[src/rtl/ifetch_queue_if.sv]
// Bundle between the prefetch queue, the instruction memory port, the redirect source and decode.
// master = the queue itself, slave = the surrounding pipeline/memory.
interface ifetch_queue_if;
    logic        redirect;
    logic [31:0] redirectPc;
    logic        imemReq;
    logic [31:0] imemAddr;
    logic        imemGnt;
    logic        imemRvalid;
    logic [31:0] imemRdata;
    logic        stallD;
    logic        validD;
    logic [31:0] pcD;
    logic [31:0] instrD;

    modport master (
        input  redirect, redirectPc, imemGnt, imemRvalid, imemRdata, stallD,
        output imemReq, imemAddr, validD, pcD, instrD
    );

    modport slave (
        output redirect, redirectPc, imemGnt, imemRvalid, imemRdata, stallD,
        input  imemReq, imemAddr, validD, pcD, instrD
    );
endinterface

[src/rtl/ifetch_queue.sv]
// Instruction prefetch queue: sequential fetch, in-order response buffering, flush on redirect.
// Define IFQ_STATS_EN to add the fetchedCnt/flushedCnt statistics outputs.
module ifetch_queue #(
    parameter int          DEPTH    = 4,
    parameter logic [31:0] RESET_PC = 32'h0
) (
    input  logic           clk,
    input  logic           reset,
    ifetch_queue_if.master bus
`ifdef IFQ_STATS_EN
    ,
    output logic [31:0]    fetchedCnt,
    output logic [31:0]    flushedCnt
`endif
);

    localparam int PW = $clog2(DEPTH);
    localparam int CW = PW + 1;
    localparam logic [CW:0] DEPTH_C = (CW+1)'(DEPTH);

    typedef logic [CW-1:0] cnt_t;

    logic [31:0]   fetch_pc;
    logic [31:0]   resp_pc;
    logic [PW-1:0] wr_ptr;
    logic [PW-1:0] rd_ptr;
    cnt_t          count;
    cnt_t          outstanding;
    cnt_t          drop_cnt;
    logic [31:0]   pc_mem    [DEPTH];
    logic [31:0]   instr_mem [DEPTH];

    logic          room;
    logic          accept;
    logic          resp;
    logic          keep;
    logic          pop;
    logic [CW:0]   in_use;
    cnt_t          out_after;

    // Requests are throttled so that every in-flight response is guaranteed a FIFO slot.
    assign in_use      = {1'b0, count} + {1'b0, outstanding};
    assign room        = in_use < DEPTH_C;
    assign bus.imemReq = reset & !bus.redirect & room;
    assign bus.imemAddr = fetch_pc;
    assign accept      = bus.imemReq & bus.imemGnt;
    assign resp        = bus.imemRvalid;
    assign keep        = resp & !bus.redirect & (drop_cnt == '0);
    assign out_after   = outstanding - cnt_t'(resp);

    assign bus.validD  = (count != '0);
    assign pop         = bus.validD & !bus.stallD & !bus.redirect;
    assign bus.pcD     = bus.validD ? pc_mem[rd_ptr]    : 32'h0;
    assign bus.instrD  = bus.validD ? instr_mem[rd_ptr] : 32'h0;

    // Requests still in flight at a redirect belong to the old path and are dropped on return.
    always_ff @(posedge clk or negedge reset) begin
        if (!reset) begin
            fetch_pc    <= RESET_PC;
            resp_pc     <= RESET_PC;
            wr_ptr      <= '0;
            rd_ptr      <= '0;
            count       <= '0;
            outstanding <= '0;
            drop_cnt    <= '0;
        end else if (bus.redirect) begin
            fetch_pc    <= bus.redirectPc;
            resp_pc     <= bus.redirectPc;
            wr_ptr      <= '0;
            rd_ptr      <= '0;
            count       <= '0;
            outstanding <= out_after;
            drop_cnt    <= out_after;
        end else begin
            if (accept)
                fetch_pc <= fetch_pc + 32'd4;
            outstanding <= outstanding + cnt_t'(accept) - cnt_t'(resp);
            if (resp && drop_cnt != '0)
                drop_cnt <= drop_cnt - cnt_t'(1);
            if (keep) begin
                wr_ptr  <= wr_ptr + PW'(1);
                resp_pc <= resp_pc + 32'd4;
            end
            if (pop)
                rd_ptr <= rd_ptr + PW'(1);
            count <= count + cnt_t'(keep) - cnt_t'(pop);
        end
    end

    always_ff @(posedge clk) begin
        if (keep) begin
            pc_mem[wr_ptr]    <= resp_pc;
            instr_mem[wr_ptr] <= bus.imemRdata;
        end
    end

`ifdef IFQ_STATS_EN
    logic discard;
    assign discard = resp & !keep;

    // Flushed work = responses thrown away plus entries wiped out of the FIFO by a redirect.
    always_ff @(posedge clk or negedge reset) begin
        if (!reset) begin
            fetchedCnt <= 32'h0;
            flushedCnt <= 32'h0;
        end else begin
            if (pop)
                fetchedCnt <= fetchedCnt + 32'd1;
            flushedCnt <= flushedCnt + 32'(discard) + (bus.redirect ? 32'(count) : 32'd0);
        end
    end
`endif

endmodule

[src/flat_wrapper.sv]
// flat-port wrapper written by rule: the top's interface ports become plain ports
module ifetch_queue_flat 
#(
    parameter int          DEPTH    = 4,
    parameter logic [31:0] RESET_PC = 32'h0
)
  (clk, reset, bus_redirect, bus_redirectPc, bus_imemGnt, bus_imemRvalid, bus_imemRdata, bus_stallD, bus_imemReq, bus_imemAddr, bus_validD, bus_pcD, bus_instrD);
  ifetch_queue_if bus_i ();
  input  logic clk;
  input  logic reset;
  input wire logic [$bits(bus_i.redirect)-1:0] bus_redirect;
  input wire logic [$bits(bus_i.redirectPc)-1:0] bus_redirectPc;
  input wire logic [$bits(bus_i.imemGnt)-1:0] bus_imemGnt;
  input wire logic [$bits(bus_i.imemRvalid)-1:0] bus_imemRvalid;
  input wire logic [$bits(bus_i.imemRdata)-1:0] bus_imemRdata;
  input wire logic [$bits(bus_i.stallD)-1:0] bus_stallD;
  output wire logic [$bits(bus_i.imemReq)-1:0] bus_imemReq;
  output wire logic [$bits(bus_i.imemAddr)-1:0] bus_imemAddr;
  output wire logic [$bits(bus_i.validD)-1:0] bus_validD;
  output wire logic [$bits(bus_i.pcD)-1:0] bus_pcD;
  output wire logic [$bits(bus_i.instrD)-1:0] bus_instrD;
  assign bus_i.redirect = bus_redirect;
  assign bus_i.redirectPc = bus_redirectPc;
  assign bus_i.imemGnt = bus_imemGnt;
  assign bus_i.imemRvalid = bus_imemRvalid;
  assign bus_i.imemRdata = bus_imemRdata;
  assign bus_i.stallD = bus_stallD;
  assign bus_imemReq = bus_i.imemReq;
  assign bus_imemAddr = bus_i.imemAddr;
  assign bus_validD = bus_i.validD;
  assign bus_pcD = bus_i.pcD;
  assign bus_instrD = bus_i.instrD;
  ifetch_queue #(.DEPTH(DEPTH), .RESET_PC(RESET_PC)) u_core (.clk(clk), .reset(reset), .bus(bus_i));
endmodule
[config.mk]
export PLATFORM = asap7
export DESIGN_NAME = ifetch_queue_flat
export DESIGN_NICKNAME = d
export VERILOG_FILES = /design/src/rtl/ifetch_queue_if.sv /design/src/rtl/ifetch_queue.sv /design/src/flat_wrapper.sv
export SDC_FILE = /design/constraint.sdc
export NUM_CORES = 1
export LEC_CHECK = 0
export ABC_AREA = 1
export BUFFER_PORTS_ARGS = -buffer_cell BUFx2_ASAP7_75t_R
export CAP_MARGIN = 0
export CELL_PAD_IN_SITES_DETAIL_PLACEMENT = 2
export CELL_PAD_IN_SITES_GLOBAL_PLACEMENT = 2
export CORE_MARGIN = 1
export CORE_UTILIZATION = 36
export CORNER = TC
export DETAILED_ROUTE_END_ITERATION = 12
export PLACE_DENSITY_LB_ADDON = 0.15
export SYNTH_ARGS = -nofsm -noshare
export SYNTH_HDL_FRONTEND = slang
export SYNTH_SLANG_ARGS = --single-unit
[constraint.sdc]
# times in ps, capacitances in fF
create_clock -name clk -period 280 [get_ports clk]
set_input_delay 14 -clock clk [delete_from_list [all_inputs] [get_ports clk]]
set_output_delay 14 -clock clk [all_outputs]
set_load 1 [all_outputs]
After elaboration in Yosys (flattened, before gate mapping) --
Memory sizes are Yosys's and may differ from the RTL's. Index checks and enable logic that the tools add are counted.
Storage, ports and cells: RAM bits 256, memories 2, word-level logic and storage cells 54, output and inout port bits 98, register bits 77
Memories:
- u_core.instr_mem | words 4, bits a word 32, rd ports 1, clocked after Yosys merged registers in 0, write ports 1, line ifetch_queue.sv:31 | logic [31:0] instr_mem [DEPTH];
- u_core.pc_mem | words 4, bits a word 32, rd ports 1, clocked after Yosys merged registers in 0, write ports 1, line ifetch_queue.sv:30 | logic [31:0] pc_mem [DEPTH];
Cells by class: reduce and logical (&&, ||, !) cells 10, bitwise operators 7, order comparisons 1, add/sub/neg operators 11, mux-type cells 16
Operators by type and width (count):
- $mux 32 | 6
- $add 32x3->32 const B | 2
- $mux 3 | 4
- $sub 3x1->3 | 3
- $mux 2 | 4
- $reduce_bool 2->1 | 4
- $and 1x1->1 | 7
- $add 3x1->3 | 2
- $reduce_bool 3->1 | 2
- $add 2x1->2 const B | 2
- $add 3x3->4 | 1
- $lt 4x3->1 const B | 1
- $logic_not 3->1 | 1
- $sub 3x1->3 const B | 1
- $logic_not 1->1 | 2
- $mux 1 | 2
- $logic_and 1x1->1 | 1

Longest topological paths before layout --
Gate-level depths: netlist of run 1.
depth in word-level cells 7, mapped depth 10

Least setup slack after synthesis of run 1 --
No wires, ideal clock.
path kind flip-flop to flip-flop, start point reg u_core.drop_cnt[0], end point reg u_core.count[2], cell stages (with the launch flop) 11, period minus slack after synthesis 320.7 ps, arrival 301.8 ps, setup slack -40.7 ps, buffers on the path 1, cell sequence DFFASRHQNx1 NAND2x2 NOR2x2 NAND2x2 NOR2x2 BUFx2 NAND2x1 FAx1 NAND2x1 AND2x2 OA21x2
On the way: word-level cells in the longest chain between the ends 5
Ends and longest elaborated chain:
- start: declaration | line ifetch_queue.sv:29 | cnt_t drop_cnt;
- start signal: assignment | line ifetch_queue.sv:73 | drop_cnt <= out_after;
- start signal: assignment | line ifetch_queue.sv:79 | drop_cnt <= drop_cnt - cnt_t'(1);
- $logic_not 3->1 | line ifetch_queue.sv:48 | assign keep = resp & !bus.redirect & (drop_cnt == '0);
- $and 1x1->1 | line ifetch_queue.sv:48
- $add 3x1->3 | line ifetch_queue.sv:86 | count <= count + cnt_t'(keep) - cnt_t'(pop);
- $sub 3x1->3 | line ifetch_queue.sv:86
- $mux 3 | line ifetch_queue.sv:66 | end else if (bus.redirect) begin
- end signal: assignment | line ifetch_queue.sv:86
- end: declaration | line ifetch_queue.sv:27 | cnt_t count;
No other way between the ends. A chain may end at the register's enable or synchronous reset.

Final worst setup path of run 1 --
start point reg u_core.rd_ptr[0], end point out bus_pcD[17]
On the way: word-level cells in the longest chain between the ends 2
Ends and longest elaborated chain:
- start: declaration | line ifetch_queue.sv:26 | logic [PW-1:0] rd_ptr;
- start signal: assignment | line ifetch_queue.sv:85 | rd_ptr <= rd_ptr + PW'(1);
- $mem_v2 4x32
- $mux 32 | line ifetch_queue.sv:53 | assign bus.pcD = bus.validD ? pc_mem[rd_ptr] : 32'h0;
- end: declaration | line flat_wrapper.sv:20 | output wire logic [$bits(bus_i.pcD)-1:0] bus_pcD;
No other way between the ends.

==> results.py, run 1 <==
metrics = {
    "die": {
        "fp.dieArea_um2": 791,
        "core_area_um2": 676,
        "top_level_port_count": 168,
        "die_height_um": 28.1,
        "chipWidth_um": 28.1,
        "initial_standard_cell_utilization_of_the_core": 0.363,
        "placementRows": 96,
    },
    "yosys": {
        "asyncSetResetFlopFracSynth": 0.227,
        "synth.top_cell.area_share": 0.304,
        "netlist_area_um2": 246,
        "number_of_synthesized_register_bits": 331,
        "post_synth_and_or_nand_nor_area_fraction": 0.199,
        "cells_taking_the_most_area_after_synthesis": "DFFHQNx1 (30%), AO21x1 (15%), NOR2x1 (12%), DFFASRHQNx1 (12%), AO21x2 (5.2%)",
        "synthesis.yosys.warnings": 1,
        "post_synth_xor_area_fraction": 0.0202,
        "post_synth.cell_area_avg_um2": 0.132,
        "synthAdderAreaFrac": 0.00166,
        "yosysSeqAreaShare": 0.420,
        "netlist_instances": 1858,
        "synth_ff_type": "DFFHQNx1",
        "synth_compound_area_frac": 0.292,
        "synth_comb_area_leader": "compound AO/OA/AOI/OAI gates",
        "ys_types": 37,
        "netlist_top_cells_count": "AO21x1 (431), NOR2x1 (347), DFFHQNx1 (256)",
        "synth_most_common_cell": "AO21x1",
        "yosys.area.top_type": "DFFHQNx1",
    },
    "global_route": {
        "grt_pass1_vias": 18500,
        "globalRouteTotalUtil": 0.103,
        "grt.overflow.total": 0,
        "grt_start_max_net_pins": 66,
        "global_route_wire_length_before_repair_um": 10500,
    },
    "drt": {
        "wl_m2_um": 3220,
        "dr_wl_m4_um": 501,
        "postRouteAntennaNets": 0,
        "viasPerCell": 7.21,
        "num_vias": 20100,
        "initialDrtViolationCount": 337,
        "detailedRoute.firstPassIterationCount": 5,
        "m3_length_um": 4350,
        "drcViolationCount": 0,
        "totalWireLength_um": 8170,
        "wire_per_inst_um": 2.93,
    },
    "power_and_ir_drop": {
        "p_seq_frac": 0.349,
        "pwr_density_cell_mw_per_mm2": 18900,
        "power_frac_clock": 0.178,
        "peakVddDrop_mv": 7.41,
        "power_switching_share": 0.350,
        "intPower_w": 0.00423,
        "post-layout-total-power_w": 0.00651,
        "power_leakage_nw": 368,
        "comb_power_share": 0.473,
        "switching_power_total_w": 0.00228,
    },
    "hold_path": {
        "hold_path.class": "primary input to flop",
        "holdCritStartpoint": "bus_imemGnt",
    },
    "critical_path": {
        "crit_start": "u_core.rd_ptr[0]",
        "worstPathMaxFanout": 15,
        "worst-setup-path-type": "flop to output port",
        "timing.critical_path.arrival_ps": 330,
        "worst-r2r-setup-slack_ps": -30,
        "timing.critical_path.from_type": "flop",
        "r2r-end": "u_core.pc_mem[3][6]",
        "worstPathRequired_ps": 266,
        "cp-end-kind": "output port",
        "reg2regPathDepth": 10,
        "worst_r2r_startpoint": "u_core.drop_cnt[0]",
        "critical_path.endpoint": "bus_pcD[17]",
    },
    "clock_tree": {
        "worst_setup_hold_path_clk_slew_ps": 17,
        "ctsRootBufferMaster": "BUFx8",
        "clock_sinks": 331,
        "clkLatencyLatePin_ps": 94,
        "clockBufferDepth": 3,
        "cts_tree": "built",
        "tritoncts.num_buffers": 21,
        "htree_num_levels": 1,
    },
    "sta": {
        "hold-worst-slack_ps": 9.00,
        "slew_headroom": 0.539,
        "setup_viol_count_final": 335,
        "timing.final.max_slew_violations": 0,
        "finalWorstPathRequiredPeriod_ps": 344,
        "final.setup.worst_slack_ps": -63.9,
        "tightest_slew_ps": 148,
        "timing.clock.skew_ps": 11.0,
        "post-route-period-util": 1.23,
        "fmax_ghz": 2.91,
        "hold_violations": 0,
        "rsz0062_at_grt": "yes",
    },
    "finish": {
        "fillerInstances": 4341,
        "area_growth_syn_to_layout_pct": 40.0,
        "finish.net_count": 2602,
        "antenna_cells_inserted": 0,
        "post_route_cells_drive_above_1_share": 0.479,
    },
    "outcome": {
        "run_status": "finished with violations",
        "violated_checks": "setup timing",
    },
    "job": {
        "maxCapViolCount": 0,
    },
    "placement": {
        "place.gp.congestion": 0.531,
        "hpwl_um": 4460,
        "pre_cts_ws_ps": -15.7,
        "portBuffers": 167,
    },
}
-- placed cells by master (no fill, tap or decap), drive strengths merged, types with 2 or more instances in the layout --
| master | Yosys | final |
|---|---|---|
| OA211 | 2 | 2 |
| AND2 | 51 | 54 |
| DFFASRHQN | 75 | 75 |
| XOR2 | 30 | 30 |
| NOR2 | 354 | 355 |
| AND3 | 14 | 21 |
| AOI21 | 107 | 107 |
| OAI21 | 54 | 54 |
| OA21 | 9 | 9 |
| NAND3 | 13 | 13 |
| FA | 2 | 2 |
| NOR3 | 3 | 3 |
| AO22 | 2 | 2 |
| OR2 | 2 | 2 |
| AND4 | 7 | 7 |
| AO21 | 556 | 556 |
| OR3 | 4 | 4 |
| NAND2 | 81 | 81 |
| DFFHQN | 256 | 256 |
| AO221 | 3 | 3 |
| TIEHI | 1 | 75 |
| BUF | 126 | 721 |
| AO31 | 2 | 2 |
| INV | 101 | 107 |
-- critical path, cell delays in order, from the launching register on --
cell and delay, ps:
DFFASRHQNx1 64, BUFx6f 30, BUFx12f 23, BUFx12f 23, AO21x1 24, AO21x1 25
AOI21x1 18, BUFx3 23
-- routing by layer --
metal	track usage	part of all wire	vias to the layer above
M4	0.0188	0.061	100
M5	0.0120	0.012	0
M7	0	0	-
M1	-	-	7440
M3	0.229	0.53	808
M2	0.237	0.39	11700
M6	0	0	0
-- layout make-up --
cell class                      instances  area (µm²)  share of cell area
Multi-Input combinational cell       1310         141               0.411
Sequential cell                       331         103               0.300
Timing Repair Buffer                  690        75.7               0.220
Clock buffer                           31        8.14              0.0237
Tap cell                              241        7.03              0.0204
Inverter                              101        4.84              0.0141
Tie cell                               75        3.28             0.00954
Clock inverter                          6       0.569             0.00165
-- repair_timing --
action / 4_1_cts / 5_1_grt
hold buffers: 240 / 1
gates cloned: 11 / 70
pin swaps: 18 / 52
endpoints found under the setup margin: 228 / 365
setup buffers: 15 / 69
gates resized for setup: 91 / 407
endpoints found under the hold margin: 274 / 1
-- cell families (layout without fill, tap and decap cells) --
logic type / after synthesis / count (layout)
AOI/OAI and AO/OA: 736 / 736
and+or+nand+nor: 530 / 541
DFF: 331 / 331
buffers and inverters: 227 / 828
xor gates and xnor gates: 31 / 31
adders and majority gates: 2 / 2
other: 1 / 75
-- through the flow --
step	setup TNS [ps]	utilization	instance area, µm²	cells
detailed placement	-952	0.410	277	2346
global placement	-721	0.410	277	2346
floorplan	-1683	-	258	1932
CTS	-4990	0.459	310	2649
global route	-11773	0.509	344	2785
finish	-8307	0.509	344	2785
-- registers in the layout (all words and copies together), names as in the netlist --
signal / cells
u_core.bus.imemAddr: 31
u_core.count: 3
u_core.drop_cnt: 3
u_core.instr_mem: 128
u_core.outstanding: 3
u_core.pc_mem: 128
u_core.rd_ptr: 2
u_core.resp_pc: 31
u_core.wr_ptr: 2
-- power groups by stage --
stage	sequential, W	combinational (W)	clock (W)
5_1_grt	0.00229	0.00321	0.00121
6_report	0.00227	0.00308	0.00116
3_5_place_dp	0.00228	0.00248	0
3_3_place_gp	0.00227	0.00246	0
4_1_cts	0.00223	0.00278	0.00117
2_1_floorplan	0.00226	0.00188	0
-- how the worst min path moves through the flow --
stage	to	slack, ps	depth (start not counted)
2_1_floorplan	u_core.bus.imemAddr[0]	-7	0
3_3_place_gp	u_core.outstanding[0]	39	2
3_5_place_dp	u_core.outstanding[2]	39	2
4_1_cts	u_core.instr_mem[3][16]	0.4	5
5_1_grt	u_core.outstanding[0]	3	4
6_report	u_core.bus.imemAddr[5]	9	6
No activity file was read; power rests on OpenSTA's default activity.
==> inputs of run 2 (changes only) <==
ABC_AREA = unset   (was 1)
==> results.py, run 2 <==
metrics = {
    "power_and_ir_drop": {
        "pwr_density_cell_mw_per_mm2": 18800,
        "peakVddDrop_mv": 6.23,
        "power_leakage_nw": 313,
    },
    "critical_path": {
        "critical_path.endpoint": "bus_pcD[0]",
        "crit_start": "u_core.rd_ptr[0]",
        "worstPathBufferInverterCount": 5,
        "max_stage_delay_ps": 60,
        "timing.critical_path.arrival_ps": 332,
        "cp_cell_sequence": "BUFx6f > BUFx6f > BUFx6f > BUFx12f > NAND2x1 > OA211x2 > OA21x2 > BUFx3",
        "worst_r2r_startpoint": "u_core.resp_pc[5]",
        "reg2regPathDepth": 7,
        "worst-r2r-setup-slack_ps": -27,
        "cp.depth": 8,
        "crit_slowest_cell": "DFFASRHQNx1",
        "worstPathMaxFanout": 9,
        "worst-setup-path-type": "flop to output port",
        "worstPathRequired_ps": 266,
        "timing.critical_path.from_type": "flop",
        "most_used_cell_cp": "BUFx6f",
        "r2r-end": "u_core.resp_pc[25]",
        "cpLargestDelayFamily": "buffers and inverters",
        "cp-end-kind": "output port",
    },
    "die": {
        "die_height_um": 27.7,
        "chipWidth_um": 27.7,
        "initial_standard_cell_utilization_of_the_core": 0.365,
        "placementRows": 94,
        "fp.dieArea_um2": 767,
        "top_level_port_count": 168,
        "core_area_um2": 651,
    },
    "clock_tree": {
        "clkLatencyLatePin_ps": 92,
        "clockBufferDepth": 3,
        "tritoncts.num_buffers": 21,
        "worst_setup_hold_path_clk_slew_ps": 19,
        "htree_num_levels": 1,
        "cts_tree": "built",
        "clock_sinks": 331,
        "ctsRootBufferMaster": "BUFx8",
    },
    "yosys": {
        "netlist_area_um2": 238,
        "synth_most_common_cell": "DFFHQNx1",
        "yosysSeqAreaShare": 0.434,
        "netlist_top_cells_count": "DFFHQNx1 (256), NAND2x1 (206), AO21x1 (183)",
        "synth_ff_type": "DFFHQNx1",
        "asyncSetResetFlopFracSynth": 0.227,
        "post_synth.cell_area_avg_um2": 0.131,
        "yosys.area.top_type": "DFFHQNx1",
        "synthesis.yosys.warnings": 1,
        "cells_taking_the_most_area_after_synthesis": "DFFHQNx1 (31%), DFFASRHQNx1 (12%), NAND2x1 (7.6%), AO21x1 (6.7%), OA211x2 (6.4%)",
        "netlist_instances": 1817,
        "number_of_synthesized_register_bits": 331,
        "synth.top_cell.area_share": 0.314,
        "ys_types": 32,
    },
    "finish": {
        "layout_commonest_cell": "BUFx2",
        "reg.largest.list": "u_core.instr_mem (128), u_core.pc_mem (128)",
        "top_library_cells_by_usage_in_the_layout_fill_and_taps_aside": "BUFx2 (395), DFFHQNx1 (256), NAND2x1 (197)",
        "finish.net_count": 2467,
        "post_route_cells_drive_above_1_share": 0.493,
        "area_growth_syn_to_layout_pct": 28.6,
        "fillerInstances": 4264,
        "antenna_cells_inserted": 0,
    },
    "drt": {
        "routed.top_layer": "M5",
        "wire_per_inst_um": 2.65,
        "num_vias": 18600,
        "drcViolationCount": 0,
        "initialDrtViolationCount": 317,
        "dr_wl_m4_um": 347,
        "wl_m2_um": 2840,
        "viasPerCell": 7.03,
        "totalWireLength_um": 7000,
        "m3_length_um": 3670,
        "detailedRoute.firstPassIterationCount": 4,
        "postRouteAntennaNets": 0,
    },
    "global_route": {
        "grt.overflow.total": 0,
        "grt_start_max_net_pins": 63,
        "global_route_wire_length_before_repair_um": 10300,
        "globalRouteTotalUtil": 0.104,
        "grt_pass1_vias": 18400,
    },
    "sta": {
        "fmax_ghz": 2.89,
        "final.setup.worst_slack_ps": -66.4,
        "rsz0062_at_grt": "yes",
        "setup_viol_count_final": 122,
        "totalNegativeSetupSlack_ps": -4628,
        "post-route-period-util": 1.24,
        "tightest_slew_ps": 229,
        "timing.clock.skew_ps": 9.20,
        "slew_headroom": 0.286,
        "hold_violations": 0,
        "finalWorstPathRequiredPeriod_ps": 346,
        "timing.final.max_slew_violations": 0,
    },
    "placement": {
        "pre_cts_ws_ps": -22.4,
        "portBuffers": 167,
        "place.gp.congestion": 0.542,
        "hpwl_um": 4010,
    },
    "job": {
        "maxCapViolCount": 0,
    },
    "outcome": {
        "run_status": "finished with violations",
        "violated_checks": "setup timing",
    },
    "hold_path": {
        "hold_path.class": "primary input to flop",
    },
}
run 2: changes by cell type after synthesis, sizes merged, moves of 40 or more:
cell | previous run | this run
NOR2 | 354 | 75
OA21 | 9 | 143
AO21 | 556 | 183
OA211 | 2 | 131
INV | 101 | 177
AOI21 | 107 | 63
OAI21 | 54 | 14
NAND2 | 81 | 206
AND2 | 51 | 160
run 2: worst min-delay path by stage:
stage	start	slack [ps]	end	cells after the start
after floorplan	reset	-7	u_core.bus.imemAddr[0]	0
after global placement	bus_redirectPc[28]	42	u_core.resp_pc[28]	3
after detailed placement	bus_redirectPc[28]	42	u_core.resp_pc[28]	3
after CTS	bus_stallD	0.2	u_core.rd_ptr[0]	6
after global routing	bus_redirectPc[28]	0.0007	u_core.bus.imemAddr[28]	5
final	bus_redirectPc[28]	2	u_core.bus.imemAddr[28]	5
run 2: what timing repair did:
action	4_1_cts	5_1_grt
gates cloned	15	16
endpoints found under the setup margin	203	256
pin swaps	48	53
hold buffers	249	0
setup buffers	21	18
hold endpoints to repair	275	0
resized for setup	92	105
run 2: kinds of logic after synthesis:
family,synth area share
AO/OA/AOI/OAI,0.244
XOR/XNOR,0.0305
adder cells (fa/ha/maj),0.00227
buffers and inverters,0.0820
flip-flops,0.434
other,0.000184
AND/OR/NAND/NOR,0.208
run 2: through the flow:
step / hold WS (ps) / std cells / total power (W) / util / area [µm²]
2_1_floorplan: -7.16 / 1891 / 0.00364 / - / 242
3_3_place_gp: 42.3 / 2293 / 0.00420 / 0.406 / 264
3_5_place_dp: 41.7 / 2293 / 0.00423 / 0.406 / 264
4_1_cts: 0.156 / 2614 / 0.00557 / 0.457 / 298
5_1_grt: 0.000666 / 2645 / 0.00594 / 0.470 / 306
6_report: 1.80 / 2645 / 0.00574 / 0.470 / 306
run 2: final cells by class:
cell class	instances	area, µm²	share of cell area
Multi-Input combinational cell	1157	118	0.385
Sequential cell	331	103	0.337
Timing Repair Buffer	632	58.9	0.193
Inverter	177	7.79	0.0255
Clock buffer	32	7.58	0.0248
Tap cell	236	6.88	0.0225
Tie cell	75	3.28	0.0107
Clock inverter	5	0.496	0.00162
run 2: per-layer routing:
metal / vias up / global-route usage
M7: - / 0
M6: 0 / 0
M5: 0 / 0.0157
M4: 128 / 0.0150
M3: 676 / 0.233
M2: 10700 / 0.239
M1: 7112 / -
run 2: tightest hold or removal path: cells and delay by family:
| kind | cells | cell delay [ps] |
|---|---|---|
| buffers and inverters | 4 | 67 |
| AO/OA/AOI/OAI | 1 | 29 |
run 2: power by group:
group	leakage (nW)	internal, W	switching, W
Combinational	232	0.00150	0.00110
Clock	12.1	0.000563	0.000521
Sequential	69.2	0.00186	0.000195
==> inputs of run 3 (changes only) <==
==> constraint.sdc (replaced) <==
# times in ps, capacitances in fF
create_clock -name clk -period 390 [get_ports clk]
set_input_delay 19.5 -clock clk [delete_from_list [all_inputs] [get_ports clk]]
set_output_delay 19.5 -clock clk [all_outputs]
set_load 10 [all_outputs]
==> results.py, run 3 (synthesis gave the netlist of run 2 again) <==
metrics = {
    "critical_path": {
        "worstPathRequired_ps": 371,
        "cp-end-kind": "output port",
        "worst_r2r_startpoint": "u_core.resp_pc[4]",
        "worstPathMaxFanout": 77,
        "timing.critical_path.arrival_ps": 374,
        "crit_start": "u_core.rd_ptr[0]",
        "timing.critical_path.from_type": "flop",
        "worst-setup-path-type": "flop to output port",
        "reg2regPathDepth": 6,
    },
    "placement": {
        "hpwl_um": 3640,
        "place.gp.congestion": 0.543,
        "pre_cts_ws_ps": 42.6,
        "place_area_um2": 254,
        "place.detailed.instances": 2191,
        "portBuffers": 167,
    },
    "sta": {
        "timing.clock.skew_ps": 9.45,
        "finalWorstPathRequiredPeriod_ps": 393,
        "totalNegativeSetupSlack_ps": -5.50,
        "rsz0062_at_grt": "yes",
        "post-route-period-util": 1.01,
        "hold-worst-slack_ps": 3.68,
        "timing.final.max_slew_violations": 0,
        "hold_violations": 0,
        "setup_viol_count_final": 4,
        "tightest_slew_ps": 193,
        "fmax_ghz": 2.54,
        "slew_headroom": 0.397,
        "final.setup.worst_slack_ps": -3.04,
    },
    "global_route": {
        "grt_start_max_net_pins": 155,
        "grt_pass1_vias": 17400,
        "grt.overflow.total": 0,
        "globalRouteTotalUtil": 0.0954,
        "global_route_wire_length_before_repair_um": 9480,
    },
    "hold_path": {
        "hold_path.class": "primary input to flop",
        "holdCritStartpoint": "bus_imemRdata[28]",
        "timing.hold.worst_path_depth": 5,
    },
    "drt": {
        "initialDrtViolationCount": 363,
        "wl_m2_um": 2600,
        "num_vias": 17600,
        "postRouteAntennaNets": 0,
        "wire_per_inst_um": 2.49,
        "detailedRoute.firstPassIterationCount": 4,
        "drcViolationCount": 0,
        "viasPerCell": 7.06,
        "m3_length_um": 3160,
        "dr_wl_m4_um": 364,
        "totalWireLength_um": 6230,
    },
    "job": {
        "maxCapViolCount": 0,
    },
    "die": {
        "chipWidth_um": 27.7,
        "placementRows": 94,
        "initial_standard_cell_utilization_of_the_core": 0.365,
        "top_level_port_count": 168,
        "die_height_um": 27.7,
        "core_area_um2": 651,
        "fp.dieArea_um2": 767,
    },
    "power_and_ir_drop": {
        "power_leakage_nw": 271,
        "peakVddDrop_mv": 6.51,
        "pwr_density_cell_mw_per_mm2": 15700,
    },
    "clock_tree": {
        "clockBufferDepth": 3,
        "htree_num_levels": 1,
        "cts_tree": "built",
        "worst_setup_hold_path_clk_slew_ps": 20,
        "tritoncts.num_buffers": 21,
        "clkLatencyLatePin_ps": 93,
        "clock_sinks": 331,
        "ctsRootBufferMaster": "BUFx8",
    },
    "finish": {
        "reg.largest.list": "u_core.instr_mem (128), u_core.pc_mem (128)",
        "antenna_cells_inserted": 0,
        "area_growth_syn_to_layout_pct": 20.7,
        "layout_commonest_cell": "BUFx2",
        "top_library_cells_by_usage_in_the_layout_fill_and_taps_aside": "BUFx2 (384), DFFHQNx1 (256), AO21x1 (183)",
        "finish.net_count": 2320,
        "post_route_cells_drive_above_1_share": 0.470,
        "finalNonFillerCells": 2498,
        "post-route-cell-area_um2": 287,
    },
    "outcome": {
        "run_status": "finished with violations",
        "violated_checks": "setup timing",
    },
}
==> run 3: cell count changes in the layout (fill, tap and decap cells not counted), sizes merged <==
cell     delta
BUF       -145
AND2        -2
CKINVDC     +1
OR4         -1
==> run 3: worst paths after layout <==
check | end | slack, ps
max in group asynchronous | u_core.bus.imemAddr[20] | 269
worst max register to register | u_core.resp_pc[28] | 27
worst max-delay path | bus_instrD[16] | -3
min in group asynchronous | u_core.resp_pc[21] | 14
worst min register to register | u_core.pc_mem[0][2] | 53
worst min-delay path | u_core.instr_mem[0][28] | 4
==> run 3: timing repair <==
action                                 CTS  global route
setup endpoints to repair               36            63
pin swaps                               21            13
hold buffers                           258             2
setup buffers                            3             4
cloned                                   1             2
endpoints found under the hold margin  277             7
gates resized for setup                 31            88
==> run 3: final cells by class <==
type                    instances  area [µm²]
clock buffers                  31        7.42
clock inverters                 6       0.671
fillers                      4209         364
inverters                     177        7.80
multi-input cells            1154         118
flip-flops and latches        331         103
well taps                     236        6.88
tie cells                      75        3.28
repair buffers                488        40.0
==> run 3: per-stage QoR <==
stage                util  total power (W)
floorplan               -          0.00318
global placement    0.391          0.00352
detailed placement  0.391          0.00354
CTS                 0.435          0.00441
global route        0.441          0.00465
finish              0.441          0.00451
==> run 3: layer usage <==
layer | up-vias | global-route usage
M7 | - | 0
M6 | 0 | 0
M5 | 2 | 0.0120
M4 | 108 | 0.0172
M3 | 612 | 0.208
M2 | 10100 | 0.223
M1 | 6813 | -
==> run 3: worst max-delay path: stages, from the launching register on <==
cell         delay, ps
DFFASRHQNx1         62
BUFx3               27
BUFx24              31
NAND2x1             37
OA211x2             33
OA21x2              21
BUFx3               30
==> run 3: power by group <==
group          switching [W]  leakage, nW  internal [W]  total (W)
sequential          0.000168         69.2       0.00134    0.00151
clock               0.000369         11.8      0.000396   0.000765
combinational        0.00129          190      0.000951    0.00224
total                0.00183          271       0.00269    0.00451
